[src/rtl/image_uart_tx.sv]
// Streams the stored RGB frame out of the picture BRAM as 8N1 UART bytes,
// three bytes per pixel (R, G, B), each channel left-aligned in its byte.
module image_uart_tx #(
  parameter int CLK_FREQ  = 100000000,
  parameter int BAUD_RATE = 1000000,
  parameter int H_SIZE    = 607,
  parameter int V_SIZE    = 455,
  parameter int ADDR_W    = 19
) (
  input  logic              clk,
  input  logic              reset,
  input  logic              start,
  output logic              rd_en,
  output logic [ADDR_W-1:0] rd_addr,
  input  logic [17:0]       rd_data,
  output logic              tx_serial,
  output logic              busy,
  output logic              done
);

  localparam int CLKS_PER_BIT = CLK_FREQ / BAUD_RATE;
  localparam int CNT_W        = $clog2(CLKS_PER_BIT);
  localparam logic [CNT_W-1:0]  BIT_LAST = CNT_W'(CLKS_PER_BIT - 1);
  localparam logic [ADDR_W-1:0] PIX_LAST = ADDR_W'(H_SIZE * V_SIZE - 1);

  typedef enum logic [2:0] {
    S_IDLE, S_READ, S_WAIT, S_LOAD, S_START_BIT, S_DATA_BITS, S_STOP_BIT, S_NEXT
  } state_e;

  state_e              state_q, state_d;
  logic [ADDR_W-1:0]   pix_addr_q, pix_addr_d;
  logic [17:0]         pixel_q, pixel_d;
  logic [1:0]          byte_idx_q, byte_idx_d;
  logic [7:0]          shift_q, shift_d;
  logic [2:0]          bit_idx_q, bit_idx_d;
  logic [CNT_W-1:0]    baud_cnt_q, baud_cnt_d;
  logic                tx_q, tx_d;
  logic                rd_en_q, rd_en_d;
  logic [ADDR_W-1:0]   rd_addr_q, rd_addr_d;
  logic                busy_q, busy_d;
  logic                done_q, done_d;
  logic                bit_tick;

  assign bit_tick = (baud_cnt_q == BIT_LAST);

  // NOTE: every signal written here gets a default first, so no path can infer a latch.
  always_comb begin
    state_d    = state_q;
    pix_addr_d = pix_addr_q;
    pixel_d    = pixel_q;
    byte_idx_d = byte_idx_q;
    shift_d    = shift_q;
    bit_idx_d  = bit_idx_q;
    baud_cnt_d = '0;

    unique case (state_q)
      S_IDLE: begin
        if (start) begin
          pix_addr_d = '0;
          state_d    = S_READ;
        end
      end
      S_READ: state_d = S_WAIT;
      S_WAIT: begin
        pixel_d    = rd_data;
        byte_idx_d = 2'd0;
        state_d    = S_LOAD;
      end
      S_LOAD: begin
        unique case (byte_idx_q)
          2'd0:    shift_d = {pixel_q[17:12], 2'b00};
          2'd1:    shift_d = {pixel_q[11:6],  2'b00};
          default: shift_d = {pixel_q[5:0],   2'b00};
        endcase
        state_d = S_START_BIT;
      end
      S_START_BIT: begin
        baud_cnt_d = bit_tick ? '0 : baud_cnt_q + 1'b1;
        if (bit_tick) begin
          bit_idx_d = 3'd0;
          state_d   = S_DATA_BITS;
        end
      end
      S_DATA_BITS: begin
        baud_cnt_d = bit_tick ? '0 : baud_cnt_q + 1'b1;
        if (bit_tick) begin
          shift_d = {1'b0, shift_q[7:1]};
          if (bit_idx_q == 3'd7) state_d = S_STOP_BIT;
          else                   bit_idx_d = bit_idx_q + 1'b1;
        end
      end
      S_STOP_BIT: begin
        baud_cnt_d = bit_tick ? '0 : baud_cnt_q + 1'b1;
        if (bit_tick) begin
          if (byte_idx_q < 2'd2) begin
            byte_idx_d = byte_idx_q + 1'b1;
            state_d    = S_LOAD;
          end else begin
            state_d = S_NEXT;
          end
        end
      end
      S_NEXT: begin
        if (pix_addr_q == PIX_LAST) begin
          state_d = S_IDLE;
        end else begin
          pix_addr_d = pix_addr_q + 1'b1;
          state_d    = S_READ;
        end
      end
      default: state_d = S_IDLE;
    endcase

    // Outputs are registered from the next state so they line up with it glitch-free.
    rd_en_d   = (state_d == S_READ);
    rd_addr_d = (state_d == S_READ) ? pix_addr_d : rd_addr_q;
    done_d    = (state_d == S_NEXT) && (pix_addr_q == PIX_LAST);
    busy_d    = (state_d != S_IDLE) && !done_d;
    if (state_d == S_START_BIT)      tx_d = 1'b0;
    else if (state_d == S_DATA_BITS) tx_d = shift_d[0];
    else                             tx_d = 1'b1;
  end

  // NOTE: sequential state uses non-blocking assignments so all registers update together.
  always_ff @(posedge clk) begin
    if (reset) begin
      state_q    <= S_IDLE;
      pix_addr_q <= '0;
      pixel_q    <= '0;
      byte_idx_q <= '0;
      shift_q    <= '0;
      bit_idx_q  <= '0;
      baud_cnt_q <= '0;
      tx_q       <= 1'b1;
      rd_en_q    <= 1'b0;
      rd_addr_q  <= '0;
      busy_q     <= 1'b0;
      done_q     <= 1'b0;
    end else begin
      state_q    <= state_d;
      pix_addr_q <= pix_addr_d;
      pixel_q    <= pixel_d;
      byte_idx_q <= byte_idx_d;
      shift_q    <= shift_d;
      bit_idx_q  <= bit_idx_d;
      baud_cnt_q <= baud_cnt_d;
      tx_q       <= tx_d;
      rd_en_q    <= rd_en_d;
      rd_addr_q  <= rd_addr_d;
      busy_q     <= busy_d;
      done_q     <= done_d;
    end
  end

  assign tx_serial = tx_q;
  assign rd_en     = rd_en_q;
  assign rd_addr   = rd_addr_q;
  assign busy      = busy_q;
  assign done      = done_q;

endmodule

[config.mk]
export PLATFORM = asap7
export DESIGN_NAME = image_uart_tx
export DESIGN_NICKNAME = d
export VERILOG_FILES = /design/src/rtl/image_uart_tx.sv
export SDC_FILE = /design/constraint.sdc
export NUM_CORES = 1
export LEC_CHECK = 0
export BUFFER_PORTS_ARGS = -buffer_cell BUFx2_ASAP7_75t_R
export CAP_MARGIN = 20
export CORE_AREA = 0.5 0.5 12.3 9.6
export CORNER = TC
export DETAILED_ROUTE_END_ITERATION = 10
export DIE_AREA = 0 0 12.8 10.1
export PLACE_DENSITY_LB_ADDON = 0.2
export SYNTH_ARGS = -nofsm -noshare
export SYNTH_HDL_FRONTEND = slang
export SYNTH_SLANG_ARGS = --single-unit
[constraint.sdc]
# times in ps, capacitances in fF
create_clock -name clk -period 420 [get_ports clk]
set_input_delay 42 -clock clk [delete_from_list [all_inputs] [get_ports clk]]
set_output_delay 42 -clock clk [all_outputs]
set_load 1 [all_outputs]
==> Word-level counts from Yosys, hierarchy flattened <==
Cells that the tools add are included.
{ "totals": {"regBits": 83, "word_cells": 76} }
{ "classes": {"order_cmp": 1, "n_reduce_logical": 14, "bitwise": 1, "n_mux": 23, "eq_ne": 20, "n_addsub": 4} }
{ "op_table": {"columns": ["operator", "count"], "rows": [
  ["two-way mux 19 bit", 2],
  ["case mux 19 bit (2 select lines)", 1],
  ["case mux 8 bit (2 select lines)", 2],
  ["two-way mux 3 bit", 9],
  ["== test 3 bit, second input constant", 8],
  ["case mux 3 bit (8 select lines)", 1],
  ["adder 19 x 1 -> 19 bit, second input constant", 1],
  ["== test 19 bit, second input constant", 1],
  ["inequality test 2 bit, second input constant", 5],
  ["two-way mux 8 bit", 1],
  ["adder 7 x 1 -> 7 bit, second input constant", 1],
  ["== test 7 bit, second input constant", 1],
  ["== test 3 x 1 -> 1 bit, second input constant", 2],
  ["== test 3 x 2 -> 1 bit, second input constant", 2],
  ["case mux 3 bit (2 select lines)", 1],
  ["nonzero test 2 bit", 3],
  ["OR reduction 3 bit", 2],
  ["two-way mux 2 bit", 2],
  ["case mux 2 bit (2 select lines)", 1],
  ["AND reduction 4 bit", 1],
  ["adder 3 x 1 -> 3 bit, second input constant", 1],
  ["logical NOT 3 bit", 1],
  ["two-way mux 1 bit", 3],
  ["AND reduction 3 bit", 1],
  ["other kinds (9)", 10]
]} }

==> Longest topological paths before layout <==
Gate-level depths: netlist of the first run.
{ "logic_depth": {"depth_word": 8, "ltp_mapped": 8, "mapped_depth_nobuf": 5} }

==> Worst setup path after synthesis of the first run <==
Ideal clock, no wire load.
{ "synth_timing": {"path_type": "register -> register", "start": "register pix_addr_q[4]", "end": "register rd_addr_q[10], in the netlist rd_addr[10]", "synth_period_minus_slack_ps": 310.6, "t_arrival_ps": 289.2, "slack_ps": 109.4, "stages_incl_launch_ff": 7, "setup_time_ps": 21.4, "required_ps": 398.6, "path_cell_list": "DFFHQNx1 -> OR5x1 -> BUFx6f -> OR5x2 -> XNOR2x1 -> OR5x1 -> AOI21x1"} }
{ "synth_between": {"elab_chain_cells": 4, "word_cells_on_any_way": 7, "classes_between": "add/sub (1); eq/ne (2); mux (4)"} }
{ "synth_rtl": {"columns": ["element", "line", "text"], "rows": [
  ["start: declaration", "31", "logic [ADDR_W-1:0] pix_addr_q, pix_addr_d;"],
  ["start signal: assignment", "141", "pix_addr_q <= pix_addr_d;"],
  ["parallel branches: the longest is 4 deep, another holds adder 19 x 1 -> 19 bit", null, null],
  ["end signal: assignment", "149", "rd_addr_q <= rd_addr_d;"],
  ["end: declaration", "39", "logic [ADDR_W-1:0] rd_addr_q, rd_addr_d;"]
]} }
Parallel ways; which one is timed is not known.
A chain may end at the register's enable or synchronous reset.

==> Worst setup path after layout of the first run <==
{ "layout_timing": {"start": "register pix_addr_q[0]", "end": "register pix_addr_q[17]"} }
{ "layout_between": {"elab_chain_cells": 3, "word_cells_on_any_way": 4, "classes_between": "add/sub (1); eq/ne (1); mux (2)"} }
{ "layout_rtl": {"columns": ["element", "line", "text"], "rows": [
  ["adder 19 x 1 -> 19 bit or == test 19 bit (tied branches)", "107, 104", null],
  ["two-way mux 19 bit (*)", "104", "if (pix_addr_q == PIX_LAST) begin"],
  ["case mux 19 bit (2 select lines) (*)", "56", "unique case (state_q)"]
]} }
Every way passes the cells marked *; elsewhere a longest branch is shown, timed or not.

==> report_table.html, run 1 <==
<table>
<tr><th>Metric</th><th>Value</th></tr>
<tr><th colspan="2">Final layout</th></tr>
<tr><td>Antenna Cells</td><td>0</td></tr>
<tr><td>Share of cells above drive strength 1</td><td>33.2%</td></tr>
<tr><td>Layout-stage area growth over the synthesis result</td><td>8.65%</td></tr>
<tr><td>Net count of the finished layout</td><td>526</td></tr>
<tr><th colspan="2">Worst setup path</th></tr>
<tr><td>Category of the critical setup timing path</td><td>reg2reg</td></tr>
<tr><td>Kind of end point of the critical path</td><td>register</td></tr>
<tr><td>Data arrival time of the critical path</td><td>about 390 ps</td></tr>
<tr><td>Crit Path Max Fanout</td><td>8</td></tr>
<tr><td>Required arrival time at the worst endpoint</td><td>approximately 470 ps</td></tr>
<tr><td>Crit path launch type</td><td>register</td></tr>
<tr><th colspan="2">Job</th></tr>
<tr><td>Max-capacitance violation count</td><td>0</td></tr>
<tr><th colspan="2">Power</th></tr>
<tr><td>Power density of the placed cells</td><td>between 7000 and 8000 nW/um^2</td></tr>
<tr><td>Leakage power total</td><td>a little over 0.06 uW</td></tr>
<tr><td>Sum of internal, switching and leakage power</td><td>484 uW</td></tr>
<tr><td>Largest voltage drop on the vdd net</td><td>2.33 mV</td></tr>
<tr><th colspan="2">STA</th></tr>
<tr><td>RSZ-0062 raised after global routing</td><td>no</td></tr>
<tr><td>Crit path time final</td><td>335 ps</td></tr>
<tr><td>Hold Violations, Final</td><td>0</td></tr>
<tr><td>Peak clock frequency supported by timing</td><td>approximately 3000 MHz</td></tr>
<tr><td>Final worst clock skew</td><td>about 4.2 ps</td></tr>
<tr><td>Crit share post-route</td><td>between 70% and 80%</td></tr>
<tr><td>Setup TNS</td><td>0 ps</td></tr>
<tr><td>Total setup violations reported at the end of the flow</td><td>0</td></tr>
<tr><td>Slew at the pin closest to its max-slew limit</td><td>142 ps</td></tr>
<tr><td>Relative slew margins</td><td>a little under three fifths</td></tr>
<tr><td>Number of max-slew violations in the final report</td><td>0</td></tr>
<tr><th colspan="2">Die</th></tr>
<tr><td>Effective utilization at floorplan</td><td>between 50% and 60%</td></tr>
<tr><td>Die width</td><td>12.8 microns</td></tr>
<tr><td>Full die area</td><td>129 sq um</td></tr>
<tr><td>Area of the core</td><td>roughly 100 sq um</td></tr>
<tr><td>Cell row count</td><td>33</td></tr>
<tr><td># IOs</td><td>44</td></tr>
<tr><td>Die outline height</td><td>10.1 microns</td></tr>
<tr><th colspan="2">Global route</th></tr>
<tr><td>Global router's overall resource usage</td><td>~11%</td></tr>
<tr><td>Number of global-route vias before repair</td><td>~4000</td></tr>
<tr><td>Maximum number of pins on one net before global-route repair</td><td>36</td></tr>
<tr><td>First-pass GRT wire length</td><td>1.86 mm</td></tr>
<tr><td>Total global routing overflow</td><td>0</td></tr>
<tr><th colspan="2">Detailed routing</th></tr>
<tr><td>Post-detailed-route via-to-cell ratio</td><td>slightly below 8</td></tr>
<tr><td>Routed wire length per instance</td><td>around 2.0 microns</td></tr>
<tr><td>Detailed router's first-iteration violation count</td><td>120</td></tr>
<tr><td>Total wirelength of the detailed-routed design</td><td>about 1.1 mm</td></tr>
<tr><td>DRT antenna net count</td><td>0</td></tr>
<tr><td>Via total after detailed routing</td><td>roughly 4500</td></tr>
<tr><td>Number of detailed-route iterations in the first pass</td><td>4</td></tr>
<tr><td>DRC violation count after routing</td><td>0</td></tr>
<tr><th colspan="2">Yosys</th></tr>
<tr><td>Synth Warn #</td><td>1</td></tr>
<tr><td>Top post-synthesis cells by count</td><td>83 x DFFHQNx1_ASAP7_75t_R, 44 x INVx1_ASAP7_75t_R, 42 x OR3x1_ASAP7_75t_R, 40 x NAND2x1_ASAP7_75t_R</td></tr>
<tr><td>Predominant post-synthesis flop cell</td><td>DFFHQNx1_ASAP7_75t_R</td></tr>
<tr><td>Post-synthesis async set-or-reset flop share</td><td>0%</td></tr>
<tr><td>Post-synthesis cell count</td><td>between 400 and 500</td></tr>
<tr><td>Register bit count reported by yosys</td><td>between 80 and 90</td></tr>
<tr><td>Sequential cell area fraction in the yosys report</td><td>~40%</td></tr>
<tr><td>Mapped Nets</td><td>494</td></tr>
<tr><td>Synth top area cells</td><td>DFFHQNx1_ASAP7_75t_R 40%, OR3x1_ASAP7_75t_R 6.0%, NAND2x1_ASAP7_75t_R 5.7%</td></tr>
<tr><td>Most instantiated library cell after synthesis</td><td>DFFHQNx1_ASAP7_75t_R</td></tr>
<tr><td>Synthesized area divided by synthesized cell count</td><td>0.129 sq um</td></tr>
<tr><td>Portion of synthesized cell area occupied by the leading cell type</td><td>roughly 40%</td></tr>
<tr><td>Dominant cell type by area after synthesis</td><td>DFFHQNx1_ASAP7_75t_R</td></tr>
<tr><td>Mapped Area</td><td>between 60 and 70 sq um</td></tr>
<tr><td>Count of distinct cell types in the synthesized netlist</td><td>35</td></tr>
<tr><th colspan="2">Min path</th></tr>
<tr><td>Class of the tightest hold or removal check</td><td>in2reg</td></tr>
<tr><th colspan="2">Outcome</th></tr>
<tr><td>Result of the run</td><td>completed</td></tr>
<tr><th colspan="2">Placed design</th></tr>
<tr><td>Estimated wirelength of the detail-placed design</td><td>around 800 microns</td></tr>
<tr><td>Weighted congestion reported at the end of routability-driven placement</td><td>roughly 0.54</td></tr>
<tr><td>Buffers on Ports</td><td>43</td></tr>
<tr><th colspan="2">CTS</th></tr>
<tr><td>Clock latency at the later pin of the worst-skew pair</td><td>64 ps</td></tr>
<tr><td>Total setup buffers inserted after CTS</td><td>0</td></tr>
<tr><td>CTS Root Cell</td><td>BUFx4_ASAP7_75t_R</td></tr>
<tr><td>H-tree Lvls</td><td>3</td></tr>
<tr><td>CTS Sinks</td><td>slightly above 80</td></tr>
<tr><td>Deepest clock path buffer count</td><td>2</td></tr>
<tr><td>Count of hold-fix buffers inserted at cts</td><td>0</td></tr>
<tr><td>Clock transition at the registers of the reported paths</td><td>~26 ps</td></tr>
<tr><td>TritonCTS clock tree</td><td>built</td></tr>
<tr><td># resized after CTS</td><td>0</td></tr>
<tr><td>Number of buffers created by CTS</td><td>9</td></tr>
</table>
## stage by stage
stage / util (%) / worst slack, ps / cells / cell area, sq um / hold slack (ps)
global placement: 61.9 / 91.8 / 560 / 64.6 / 64.1
floorplan: - / 109 / 473 / 61.2 / 61.4
detailed placement: 61.9 / 87.4 / 560 / 64.6 / 66.0
global route: 63.7 / 75.5 / 575 / 66.5 / 1.85
CTS: 63.7 / 85.9 / 575 / 66.5 / 5.27
finish: 63.7 / 84.6 / 575 / 66.5 / 6.65
## sequential cells by signal (all words and copies together) (netlist names), 2 cells and up
register and count:
pix_addr_q 19, rd_addr 19, pixel_q 18, shift_q 8, baud_cnt_q 7, bit_idx_q 3
state_q 3, byte_idx_q 2
## logic make-up (layout without fill, tap and decap cells)
family                 count (synthesis)  after routing  share of synthesized area [%]
XOR/XNOR                               7              7                           1.88
AO/OA/AOI/OAI                        120            120                           22.5
AND/OR/NAND/NOR                      190            190                           29.2
buffers and inverters                 73            109                           6.89
flip-flops                            83             83                           39.6
## final timing paths
path                    end  slack [ps]           from  cells past startpoint
max          pix_addr_q[17]          85  pix_addr_q[0]                      5
min             pixel_q[17]           7    rd_data[17]                      2
max reg2reg  pix_addr_q[17]          85  pix_addr_q[0]                      5
min reg2reg      shift_q[1]          64     shift_q[2]                      2
## final cells by class
type / instances / area (sq um)
Clock buffer: 12 / 1.63
Clock inverter: 3 / 0.219
Fill cell: 552 / 38.0
Inverter: 44 / 1.92
Multi-Input combinational cell: 317 / 32.7
Sequential cell: 83 / 24.2
Tap cell: 66 / 1.92
Timing Repair Buffer: 50 / 3.81
## where the power goes
| part | switching [uW] | leakage, uW | internal (uW) | total (uW) |
|---|---|---|---|---|
| Sequential | 8.44 | 0.0182 | 249 | 258 |
| Clock | 79.4 | 0.00240 | 77.4 | 157 |
| Combinational | 39.1 | 0.0415 | 30.5 | 69.6 |
## cell usage in the layout (no fill, tap or decap), types with 2 or more instances in the layout
cell type	instances
AND5x1_ASAP7_75t_R	2
XNOR2x1_ASAP7_75t_R	2
AOI211x1_ASAP7_75t_R	3
AND3x1_ASAP7_75t_R	15
XOR2x2_ASAP7_75t_R	2
OA211x2_ASAP7_75t_R	25
XNOR2x2_ASAP7_75t_R	3
OA22x2_ASAP7_75t_R	3
OR2x2_ASAP7_75t_R	14
OR3x1_ASAP7_75t_R	42
AO21x1_ASAP7_75t_R	22
OA21x2_ASAP7_75t_R	23
OR5x1_ASAP7_75t_R	3
OAI21x1_ASAP7_75t_R	8
INVx1_ASAP7_75t_R	44
AND2x2_ASAP7_75t_R	22
BUFx2_ASAP7_75t_R	44
AO32x1_ASAP7_75t_R	3
BUFx4_ASAP7_75t_R	9
NOR2x1_ASAP7_75t_R	17
AO33x2_ASAP7_75t_R	4
OR4x1_ASAP7_75t_R	11
NAND2x1_ASAP7_75t_R	40
BUFx3_ASAP7_75t_R	6
AOI21x1_ASAP7_75t_R	21
NOR3x1_ASAP7_75t_R	8
AND4x1_ASAP7_75t_R	13
OA33x2_ASAP7_75t_R	5
DFFHQNx1_ASAP7_75t_R	83
INVx3_ASAP7_75t_R	3
## critical path: stages (launching register included)
cell	delay (ps)
DFFHQNx1_ASAP7_75t_R	79
OR5x1_ASAP7_75t_R	75
OR3x2_ASAP7_75t_R	55
OR4x1_ASAP7_75t_R	54
OR4x1_ASAP7_75t_R	46
OAI21x1_ASAP7_75t_R	10
## per-layer routing
layer	GRT usage [%]	wire [microns]	vias up
M5	2.48	25	0
M6	0	0	0
M4	3.75	126	38
M1	-	-	1730
M3	20.4	506	296
M7	0	0	-
M2	28.3	480	2428
(Power assumes the default switching activity.)
==> run 2, diff against run 1 <==
- CORE_AREA: 0.5 0.5 12.3 9.6 -> 0.5 0.5 12.9 10.1
- DIE_AREA: 0 0 12.8 10.1 -> 0 0 13.4 10.6
- clock period: 420 -> 290 ps (I/O delays scaled with it)
==> run 2 against run 1 <==
Die area increased by 9.9%; global-route usage decreased by 0.40 points; routed wire length increased by 6.6%; sequential cell count unchanged; total power increased by 53%; sequential share of layout area decreased by 2.5 points; fmax increased by 18%; utilization decreased by 2.3 points; clock-buffer cell count increased by 3; largest cell class unchanged; largest power group unchanged.
==> report_table.html, run 2 (synthesis gave the netlist of run 1 again) <==
<table>
<tr><th>Metric</th><th>Value</th></tr>
<tr><th colspan="2">Placed design</th></tr>
<tr><td>Placed instance count</td><td>599</td></tr>
<tr><td>Buffers on Ports</td><td>43</td></tr>
<tr><td>Estimated wirelength of the detail-placed design</td><td>about 860 microns</td></tr>
<tr><td>Weighted congestion reported at the end of routability-driven placement</td><td>between 0.5 and 0.6</td></tr>
<tr><td>Minimum setup slack after placement</td><td>roughly 5.5 ps</td></tr>
<tr><th colspan="2">Worst setup path</th></tr>
<tr><td>Crit Path Max Fanout</td><td>4</td></tr>
<tr><td>Delay of the slowest critical-path stage</td><td>~60 ps</td></tr>
<tr><td>Count of buffer and inverter cells on the critical path</td><td>0</td></tr>
<tr><td>Category of the critical setup timing path</td><td>reg2reg</td></tr>
<tr><td>Critical Path Stages</td><td>5</td></tr>
<tr><td>Crit-path most repeated cell</td><td>OR4x1_ASAP7_75t_R</td></tr>
<tr><td>Crit path launch type</td><td>register</td></tr>
<tr><td>Cells on worst reg2reg path</td><td>5</td></tr>
<tr><td>Required arrival time at the worst endpoint</td><td>between 300 and 400 ps</td></tr>
<tr><td>Cell Chain, Critical Path</td><td>OR5x1, OR3x2, OR4x1, OR4x1, OAI21x1</td></tr>
<tr><td>Kind of end point of the critical path</td><td>register</td></tr>
<tr><td>Cell type group with the largest total delay on the critical path</td><td>simple AND/OR/NAND/NOR gates</td></tr>
<tr><td>Data arrival time of the critical path</td><td>approximately 330 ps</td></tr>
<tr><td>Slowest library cell on the worst path</td><td>OR5x1_ASAP7_75t_R</td></tr>
<tr><th colspan="2">STA</th></tr>
<tr><td>Final worst clock skew</td><td>between 4 and 5 ps</td></tr>
<tr><td>Total setup violations reported at the end of the flow</td><td>0</td></tr>
<tr><td>RSZ-0062 raised after global routing</td><td>no</td></tr>
<tr><td>Setup slack after layout</td><td>6.40 ps</td></tr>
<tr><td>Peak clock frequency supported by timing</td><td>around 3500 MHz</td></tr>
<tr><td>Slew at the pin closest to its max-slew limit</td><td>about 95 ps</td></tr>
<tr><td>Crit path time final</td><td>284 ps</td></tr>
<tr><td>Hold Violations, Final</td><td>0</td></tr>
<tr><td>Relative slew margins</td><td>~70%</td></tr>
<tr><td>Number of max-slew violations in the final report</td><td>0</td></tr>
<tr><td>Crit share post-route</td><td>97.8%</td></tr>
<tr><th colspan="2">Power</th></tr>
<tr><td>Switching power</td><td>around 190 uW</td></tr>
<tr><td>Net switching fraction of the power</td><td>25.4%</td></tr>
<tr><td>Power density of the placed cells</td><td>10400 nW/um^2</td></tr>
<tr><td>Register share of total power</td><td>50.3%</td></tr>
<tr><td>Clock group share of total power</td><td>approximately 35%</td></tr>
<tr><td>Internal power</td><td>about 550 uW</td></tr>
<tr><td>Leakage power total</td><td>a little over 0.07 uW</td></tr>
<tr><td>Largest voltage drop on the vdd net</td><td>~2.9 mV</td></tr>
<tr><td>Logic pwr share</td><td>between 15 and 20%</td></tr>
<tr><th colspan="2">Outcome</th></tr>
<tr><td>Result of the run</td><td>completed</td></tr>
<tr><th colspan="2">Final layout</th></tr>
<tr><td>Antenna Cells</td><td>0</td></tr>
<tr><td>Most frequent standard cell in the layout excluding fill and tap cells</td><td>DFFHQNx1_ASAP7_75t_R</td></tr>
<tr><td>Utilization after layout</td><td>between 60% and 70%</td></tr>
<tr><td>Top library cells by usage in the layout, fill and taps aside</td><td>83 x DFFHQNx1_ASAP7_75t_R, 61 x BUFx2_ASAP7_75t_R, 44 x INVx1_ASAP7_75t_R</td></tr>
<tr><td>Layout-stage area growth over the synthesis result</td><td>16.6%</td></tr>
<tr><td>Footprint of the multi-input gates</td><td>32.7 sq um</td></tr>
<tr><td>Net count of the finished layout</td><td>between 500 and 600</td></tr>
<tr><td>Layout filler cell count</td><td>approximately 630</td></tr>
<tr><td>Cell Count, Final, Fillers Out</td><td>about 630</td></tr>
<tr><td>Storage element area</td><td>24.2 sq um</td></tr>
<tr><td>Share of cells above drive strength 1</td><td>39.6%</td></tr>
<tr><th colspan="2">Die</th></tr>
<tr><td>Effective utilization at floorplan</td><td>52.6%</td></tr>
<tr><td># IOs</td><td>44</td></tr>
<tr><td>Die outline height</td><td>10.6 microns</td></tr>
<tr><td>Die width</td><td>13.4 microns</td></tr>
<tr><td>Full die area</td><td>142 sq um</td></tr>
<tr><td>Cell row count</td><td>35</td></tr>
<tr><td>Area of the core</td><td>~120 sq um</td></tr>
<tr><th colspan="2">CTS</th></tr>
<tr><td>Deepest clock path buffer count</td><td>2</td></tr>
<tr><td>Total setup buffers inserted after CTS</td><td>0</td></tr>
<tr><td>TritonCTS clock tree</td><td>built</td></tr>
<tr><td>Number of buffers created by CTS</td><td>9</td></tr>
<tr><td>H-tree Lvls</td><td>3</td></tr>
<tr><td>CTS Root Cell</td><td>BUFx4_ASAP7_75t_R</td></tr>
<tr><td># resized after CTS</td><td>0</td></tr>
<tr><td>CTS Sinks</td><td>slightly above 80</td></tr>
<tr><td>Clock latency at the later pin of the worst-skew pair</td><td>~64 ps</td></tr>
<tr><td>Clock transition at the registers of the reported paths</td><td>roughly 26 ps</td></tr>
<tr><th colspan="2">Global route</th></tr>
<tr><td>Global router's overall resource usage</td><td>between 10% and 20%</td></tr>
<tr><td>First-pass GRT wire length</td><td>a little under 2 mm</td></tr>
<tr><td>Total global routing overflow</td><td>0</td></tr>
<tr><td>Maximum number of pins on one net before global-route repair</td><td>45</td></tr>
<tr><td>Number of global-route vias before repair</td><td>approximately 4300</td></tr>
<tr><th colspan="2">Detailed routing</th></tr>
<tr><td>Via total after detailed routing</td><td>~4600</td></tr>
<tr><td>Post-detailed-route via-to-cell ratio</td><td>roughly 7.3</td></tr>
<tr><td>Routed wire length per instance</td><td>between 1.5 and 2 microns</td></tr>
<tr><td>DRC violation count after routing</td><td>0</td></tr>
<tr><td>Total wirelength of the detailed-routed design</td><td>approximately 1.2 mm</td></tr>
<tr><td>DRT antenna net count</td><td>0</td></tr>
<tr><td>Number of detailed-route iterations in the first pass</td><td>4</td></tr>
<tr><td>Detailed router's first-iteration violation count</td><td>~110</td></tr>
<tr><th colspan="2">Min path</th></tr>
<tr><td>Class of the tightest hold or removal check</td><td>in2reg</td></tr>
<tr><td>Cell depth of the worst min-delay path</td><td>3</td></tr>
<tr><th colspan="2">Job</th></tr>
<tr><td>Max-capacitance violation count</td><td>0</td></tr>
</table>
[run 2: cell types whose count changed in the layout (fill, tap and decap cells not counted)]
cell	delta
BUFx10_ASAP7_75t_R	+1
BUFx2_ASAP7_75t_R	+17
BUFx3_ASAP7_75t_R	+34
BUFx4f_ASAP7_75t_R	+3
BUFx6f_ASAP7_75t_R	+1
INVx3_ASAP7_75t_R	-2
[run 2: worst paths after layout]
| kind | from | end | slack [ps] |
|---|---|---|---|
| setup / recovery | pix_addr_q[2] | pix_addr_q[17] | 6 |
| hold / removal | reset | shift_q[7] | 9 |
| setup reg to reg | pix_addr_q[2] | pix_addr_q[17] | 6 |
| hold reg to reg | shift_q[2] | shift_q[2] | 64 |
[run 2: final cells by class]
type	count	share of cell area [%]
clock buffer	15	2.96
clock inverter	1	0.102
inverter	44	2.70
multi-input combinational	317	45.9
sequential	83	33.9
tap	70	2.86
timing repair buffer	103	11.5
[run 2: repair_timing]
| item | 4_1_cts | 5_1_grt |
|---|---|---|
| endpoints found under the setup margin | 0 | 2 |
| hold endpoints to repair | 18 | 0 |
| hold buffers | 18 | 0 |
[run 2: routing by layer]
layer  global-route usage [%]  vias to the layer above  wire, microns
M7                          0                        -              0
M2                       27.8                     2461            522
M6                          0                        0              0
M1                          -                     1836              -
M5                       2.17                        0             21
M4                       3.46                       38            125
M3                       19.6                      256            545
[run 2: tightest hold or removal path: stages]
cell and delay, ps:
BUFx2_ASAP7_75t_R 18, BUFx3_ASAP7_75t_R 29, AOI21x1_ASAP7_75t_R 12
[run 2: power by group through the flow]
| stage | Sequential, uW | Combinational [uW] | Clock, uW |
|---|---|---|---|
| global route | 373 | 117 | 267 |
| floorplan | 384 | 88.3 | 0 |
| detailed placement | 386 | 107 | 0 |
| CTS | 372 | 111 | 258 |
| global placement | 386 | 105 | 0 |
| finish | 372 | 112 | 256 |
[run 2: stage by stage]
stage               instance area, sq um  setup TNS, ps  power (uW)  hold slack (ps)
floorplan                           61.2          -68.6         472             48.4
global placement                    67.8              0         492             63.9
detailed placement                  67.8              0         493             64.4
CTS                                 71.3              0         741             8.41
global route                        71.3              0         757             7.71
finish                              71.3              0         739             8.60
==> run 3, diff against run 2 <==
==> constraint.sdc (replaced) <==
# times in ps, capacitances in fF
create_clock -name clk -period 290 [get_ports clk]
set_input_delay 58 -clock clk [delete_from_list [all_inputs] [get_ports clk]]
set_output_delay 58 -clock clk [all_outputs]
set_load 1 [all_outputs]
==> run 3 against run 2 <==
Cell area shrank 2.4%; non-clock buffer count shrank 20; via count shrank 0.20%; sequential power is essentially flat; total power shrank 2.4%; global-route usage shrank 0.17 points; routed wire length shrank 2.2%; critical path depth is the same; largest cell class unchanged.
==> report_table.html, run 3 (synthesis gave the netlist of run 1 again) <==
<table>
<tr><th>Metric</th><th>Value</th></tr>
<tr><th colspan="2">CTS</th></tr>
<tr><td>CTS Root Cell</td><td>BUFx4_ASAP7_75t_R</td></tr>
<tr><td>CTS Sinks</td><td>83</td></tr>
<tr><td>Count of hold-fix buffers inserted at cts</td><td>0</td></tr>
<tr><td>Number of buffers created by CTS</td><td>9</td></tr>
<tr><td>TritonCTS clock tree</td><td>built</td></tr>
<tr><td>Deepest clock path buffer count</td><td>2</td></tr>
<tr><td>Clock transition at the registers of the reported paths</td><td>between 20 and 30 ps</td></tr>
<tr><td>Clock latency at the later pin of the worst-skew pair</td><td>~64 ps</td></tr>
<tr><td># resized after CTS</td><td>0</td></tr>
<tr><td>H-tree Lvls</td><td>3</td></tr>
<tr><th colspan="2">Detailed routing</th></tr>
<tr><td>DRT antenna net count</td><td>0</td></tr>
<tr><td>DRC violation count after routing</td><td>0</td></tr>
<tr><td>Total wirelength of the detailed-routed design</td><td>~1.2 mm</td></tr>
<tr><td>Routed wire length per instance</td><td>roughly 1.9 microns</td></tr>
<tr><td>Wire length on M2</td><td>about 530 microns</td></tr>
<tr><td>Highest metal layer with signal wires</td><td>M5</td></tr>
<tr><td>Wire length on M4</td><td>126 microns</td></tr>
<tr><td>Number of detailed-route iterations in the first pass</td><td>4</td></tr>
<tr><td>Via total after detailed routing</td><td>between 4000 and 5000</td></tr>
<tr><td>Detailed router's first-iteration violation count</td><td>about 150</td></tr>
<tr><td>Routed length on M3</td><td>approximately 500 microns</td></tr>
<tr><td>Post-detailed-route via-to-cell ratio</td><td>7.47</td></tr>
<tr><th colspan="2">Worst setup path</th></tr>
<tr><td>Crit Path Max Fanout</td><td>4</td></tr>
<tr><td>Delay of the slowest critical-path stage</td><td>around 60 ps</td></tr>
<tr><td>Crit-path most repeated cell</td><td>OR4x1_ASAP7_75t_R</td></tr>
<tr><td>Crit path launch type</td><td>register</td></tr>
<tr><td>Slowest library cell on the worst path</td><td>DFFHQNx1_ASAP7_75t_R</td></tr>
<tr><td>Data arrival time of the critical path</td><td>~340 ps</td></tr>
<tr><td>Category of the critical setup timing path</td><td>reg2reg</td></tr>
<tr><td>Count of buffer and inverter cells on the critical path</td><td>0</td></tr>
<tr><td>Cell type group with the largest total delay on the critical path</td><td>simple AND/OR/NAND/NOR gates</td></tr>
<tr><td>Cell Chain, Critical Path</td><td>OR5x1, OR3x2, OR4x1, OR4x1, OAI21x1</td></tr>
<tr><td>Required arrival time at the worst endpoint</td><td>roughly 340 ps</td></tr>
<tr><td>Kind of end point of the critical path</td><td>register</td></tr>
<tr><th colspan="2">Global route</th></tr>
<tr><td>Number of global-route vias before repair</td><td>just over 4000</td></tr>
<tr><td>First-pass GRT wire length</td><td>1.93 mm</td></tr>
<tr><td>Total global routing overflow</td><td>0</td></tr>
<tr><td>Maximum number of pins on one net before global-route repair</td><td>38</td></tr>
<tr><td>Global router's overall resource usage</td><td>approximately a tenth</td></tr>
<tr><th colspan="2">Outcome</th></tr>
<tr><td>Result of the run</td><td>completed</td></tr>
<tr><th colspan="2">Power</th></tr>
<tr><td>Internal power</td><td>534 uW</td></tr>
<tr><td>Logic pwr share</td><td>around 15%</td></tr>
<tr><td>Sum of internal, switching and leakage power</td><td>722 uW</td></tr>
<tr><td>Switching power</td><td>188 uW</td></tr>
<tr><td>Power density of the placed cells</td><td>slightly above 10000 nW/um^2</td></tr>
<tr><td>Leakage power total</td><td>between 0.06 and 0.07 uW</td></tr>
<tr><td>Register share of total power</td><td>51.5%</td></tr>
<tr><td>Net switching fraction of the power</td><td>26.0%</td></tr>
<tr><td>Largest voltage drop on the vdd net</td><td>between 5 and 6 mV</td></tr>
<tr><td>Clock group share of total power</td><td>between 30% and 40%</td></tr>
<tr><th colspan="2">Final layout</th></tr>
<tr><td>Antenna Cells</td><td>0</td></tr>
<tr><td>Net count of the finished layout</td><td>559</td></tr>
<tr><td>Top library cells by usage in the layout, fill and taps aside</td><td>83 x DFFHQNx1_ASAP7_75t_R, 45 x BUFx2_ASAP7_75t_R, 44 x INVx1_ASAP7_75t_R</td></tr>
<tr><td>Most frequent standard cell in the layout excluding fill and tap cells</td><td>DFFHQNx1_ASAP7_75t_R</td></tr>
<tr><td>Share of cells above drive strength 1</td><td>about 37%</td></tr>
<tr><td>Cell Count, Final, Fillers Out</td><td>between 600 and 700</td></tr>
<tr><td>Layout-stage area growth over the synthesis result</td><td>13.9%</td></tr>
<tr><td>Utilization after layout</td><td>approximately three fifths</td></tr>
<tr><th colspan="2">Placed design</th></tr>
<tr><td>Placed instance count</td><td>about 600</td></tr>
<tr><td>Buffers on Ports</td><td>43</td></tr>
<tr><td>Estimated wirelength of the detail-placed design</td><td>850 microns</td></tr>
<tr><td>Weighted congestion reported at the end of routability-driven placement</td><td>about 0.57</td></tr>
<tr><th colspan="2">STA</th></tr>
<tr><td>Slew at the pin closest to its max-slew limit</td><td>roughly 96 ps</td></tr>
<tr><td>Relative slew margins</td><td>70.1%</td></tr>
<tr><td>Number of max-slew violations in the final report</td><td>0</td></tr>
<tr><td>RSZ-0062 raised after global routing</td><td>yes</td></tr>
<tr><td>Crit path time final</td><td>285 ps</td></tr>
<tr><td>Hold Violations, Final</td><td>0</td></tr>
<tr><td>Crit share post-route</td><td>approximately 98%</td></tr>
<tr><td>Final worst clock skew</td><td>roughly 4.2 ps</td></tr>
<tr><td>Total setup violations reported at the end of the flow</td><td>0</td></tr>
<tr><td>Peak clock frequency supported by timing</td><td>3510 MHz</td></tr>
<tr><th colspan="2">Die</th></tr>
<tr><td>Die width</td><td>approximately 13 microns</td></tr>
<tr><td>Area of the core</td><td>approximately 120 sq um</td></tr>
<tr><td>Cell row count</td><td>35</td></tr>
<tr><td>Die outline height</td><td>about 11 microns</td></tr>
<tr><td>Effective utilization at floorplan</td><td>52.6%</td></tr>
<tr><td># IOs</td><td>between 40 and 50</td></tr>
<tr><td>Full die area</td><td>142 sq um</td></tr>
<tr><th colspan="2">Job</th></tr>
<tr><td>Max-capacitance violation count</td><td>0</td></tr>
<tr><th colspan="2">Min path</th></tr>
<tr><td>Class of the tightest hold or removal check</td><td>in2reg</td></tr>
</table>
run 3: changes by cell type in the layout (fill, tap and decap cells not counted):
cell,before,now
BUFx6f_ASAP7_75t_R,2,1
BUFx3_ASAP7_75t_R,40,39
BUFx2_ASAP7_75t_R,61,45
BUFx10_ASAP7_75t_R,2,1
INVx6_ASAP7_75t_R,0,1
BUFx4f_ASAP7_75t_R,3,2
INVx3_ASAP7_75t_R,1,0
run 3: final cells by class:
class                           instances  area [sq um]
Clock buffer                           15          1.94
Clock inverter                          1         0.117
Fill cell                             632          46.7
Inverter                               44          1.92
Multi-Input combinational cell        317          32.7
Sequential cell                        83          24.2
Tap cell                               70          2.04
Timing Repair Buffer                   83          6.69
run 3: what timing repair did:
item | CTS | global route
setup buffers | 0 | 2
setup endpoints to repair | 0 | 2
endpoints found under the hold margin | 0 | 0
run 3: metal layers:
| layer | GRT usage (%) | up-vias |
|---|---|---|
| M7 | 0 | - |
| M5 | 2.44 | 0 |
| M2 | 28.7 | 2458 |
| M3 | 18.3 | 291 |
| M6 | 0 | 0 |
| M1 | - | 1797 |
| M4 | 3.04 | 36 |
run 3: power by group through the flow:
stage	Clock [uW]	Sequential [uW]	Combinational, uW
CTS	247	372	105
global placement	0	386	104
global route	258	372	111
finish	245	372	106
floorplan	0	384	88.3
detailed placement	0	386	104
run 3: final timing paths:
kind,slack [ps],start,cells after the start,endpoint
worst max-delay path,5,pix_addr_q[0],5,pix_addr_q[17]
worst min-delay path,21,rd_data[3],2,pixel_q[3]
worst max register to register,5,pix_addr_q[0],5,pix_addr_q[17]
worst min register to register,65,rd_addr[2],2,rd_addr[2]
run 3: metrics by stage:
| step | setup WS [ps] | setup TNS, ps | instance area [sq um] | hold WS (ps) |
|---|---|---|---|---|
| 2_1_floorplan | -19.8 | -68.6 | 61.2 | 61.6 |
| 3_3_place_gp | 9.20 | 0 | 67.4 | 64.0 |
| 3_5_place_dp | 3.66 | 0 | 67.4 | 65.1 |
| 4_1_cts | 2.31 | 0 | 69.5 | 20.2 |
| 5_1_grt | -0.641 | -0.641 | 69.7 | 16.5 |
| 6_report | 5.44 | 0 | 69.7 | 21.0 |
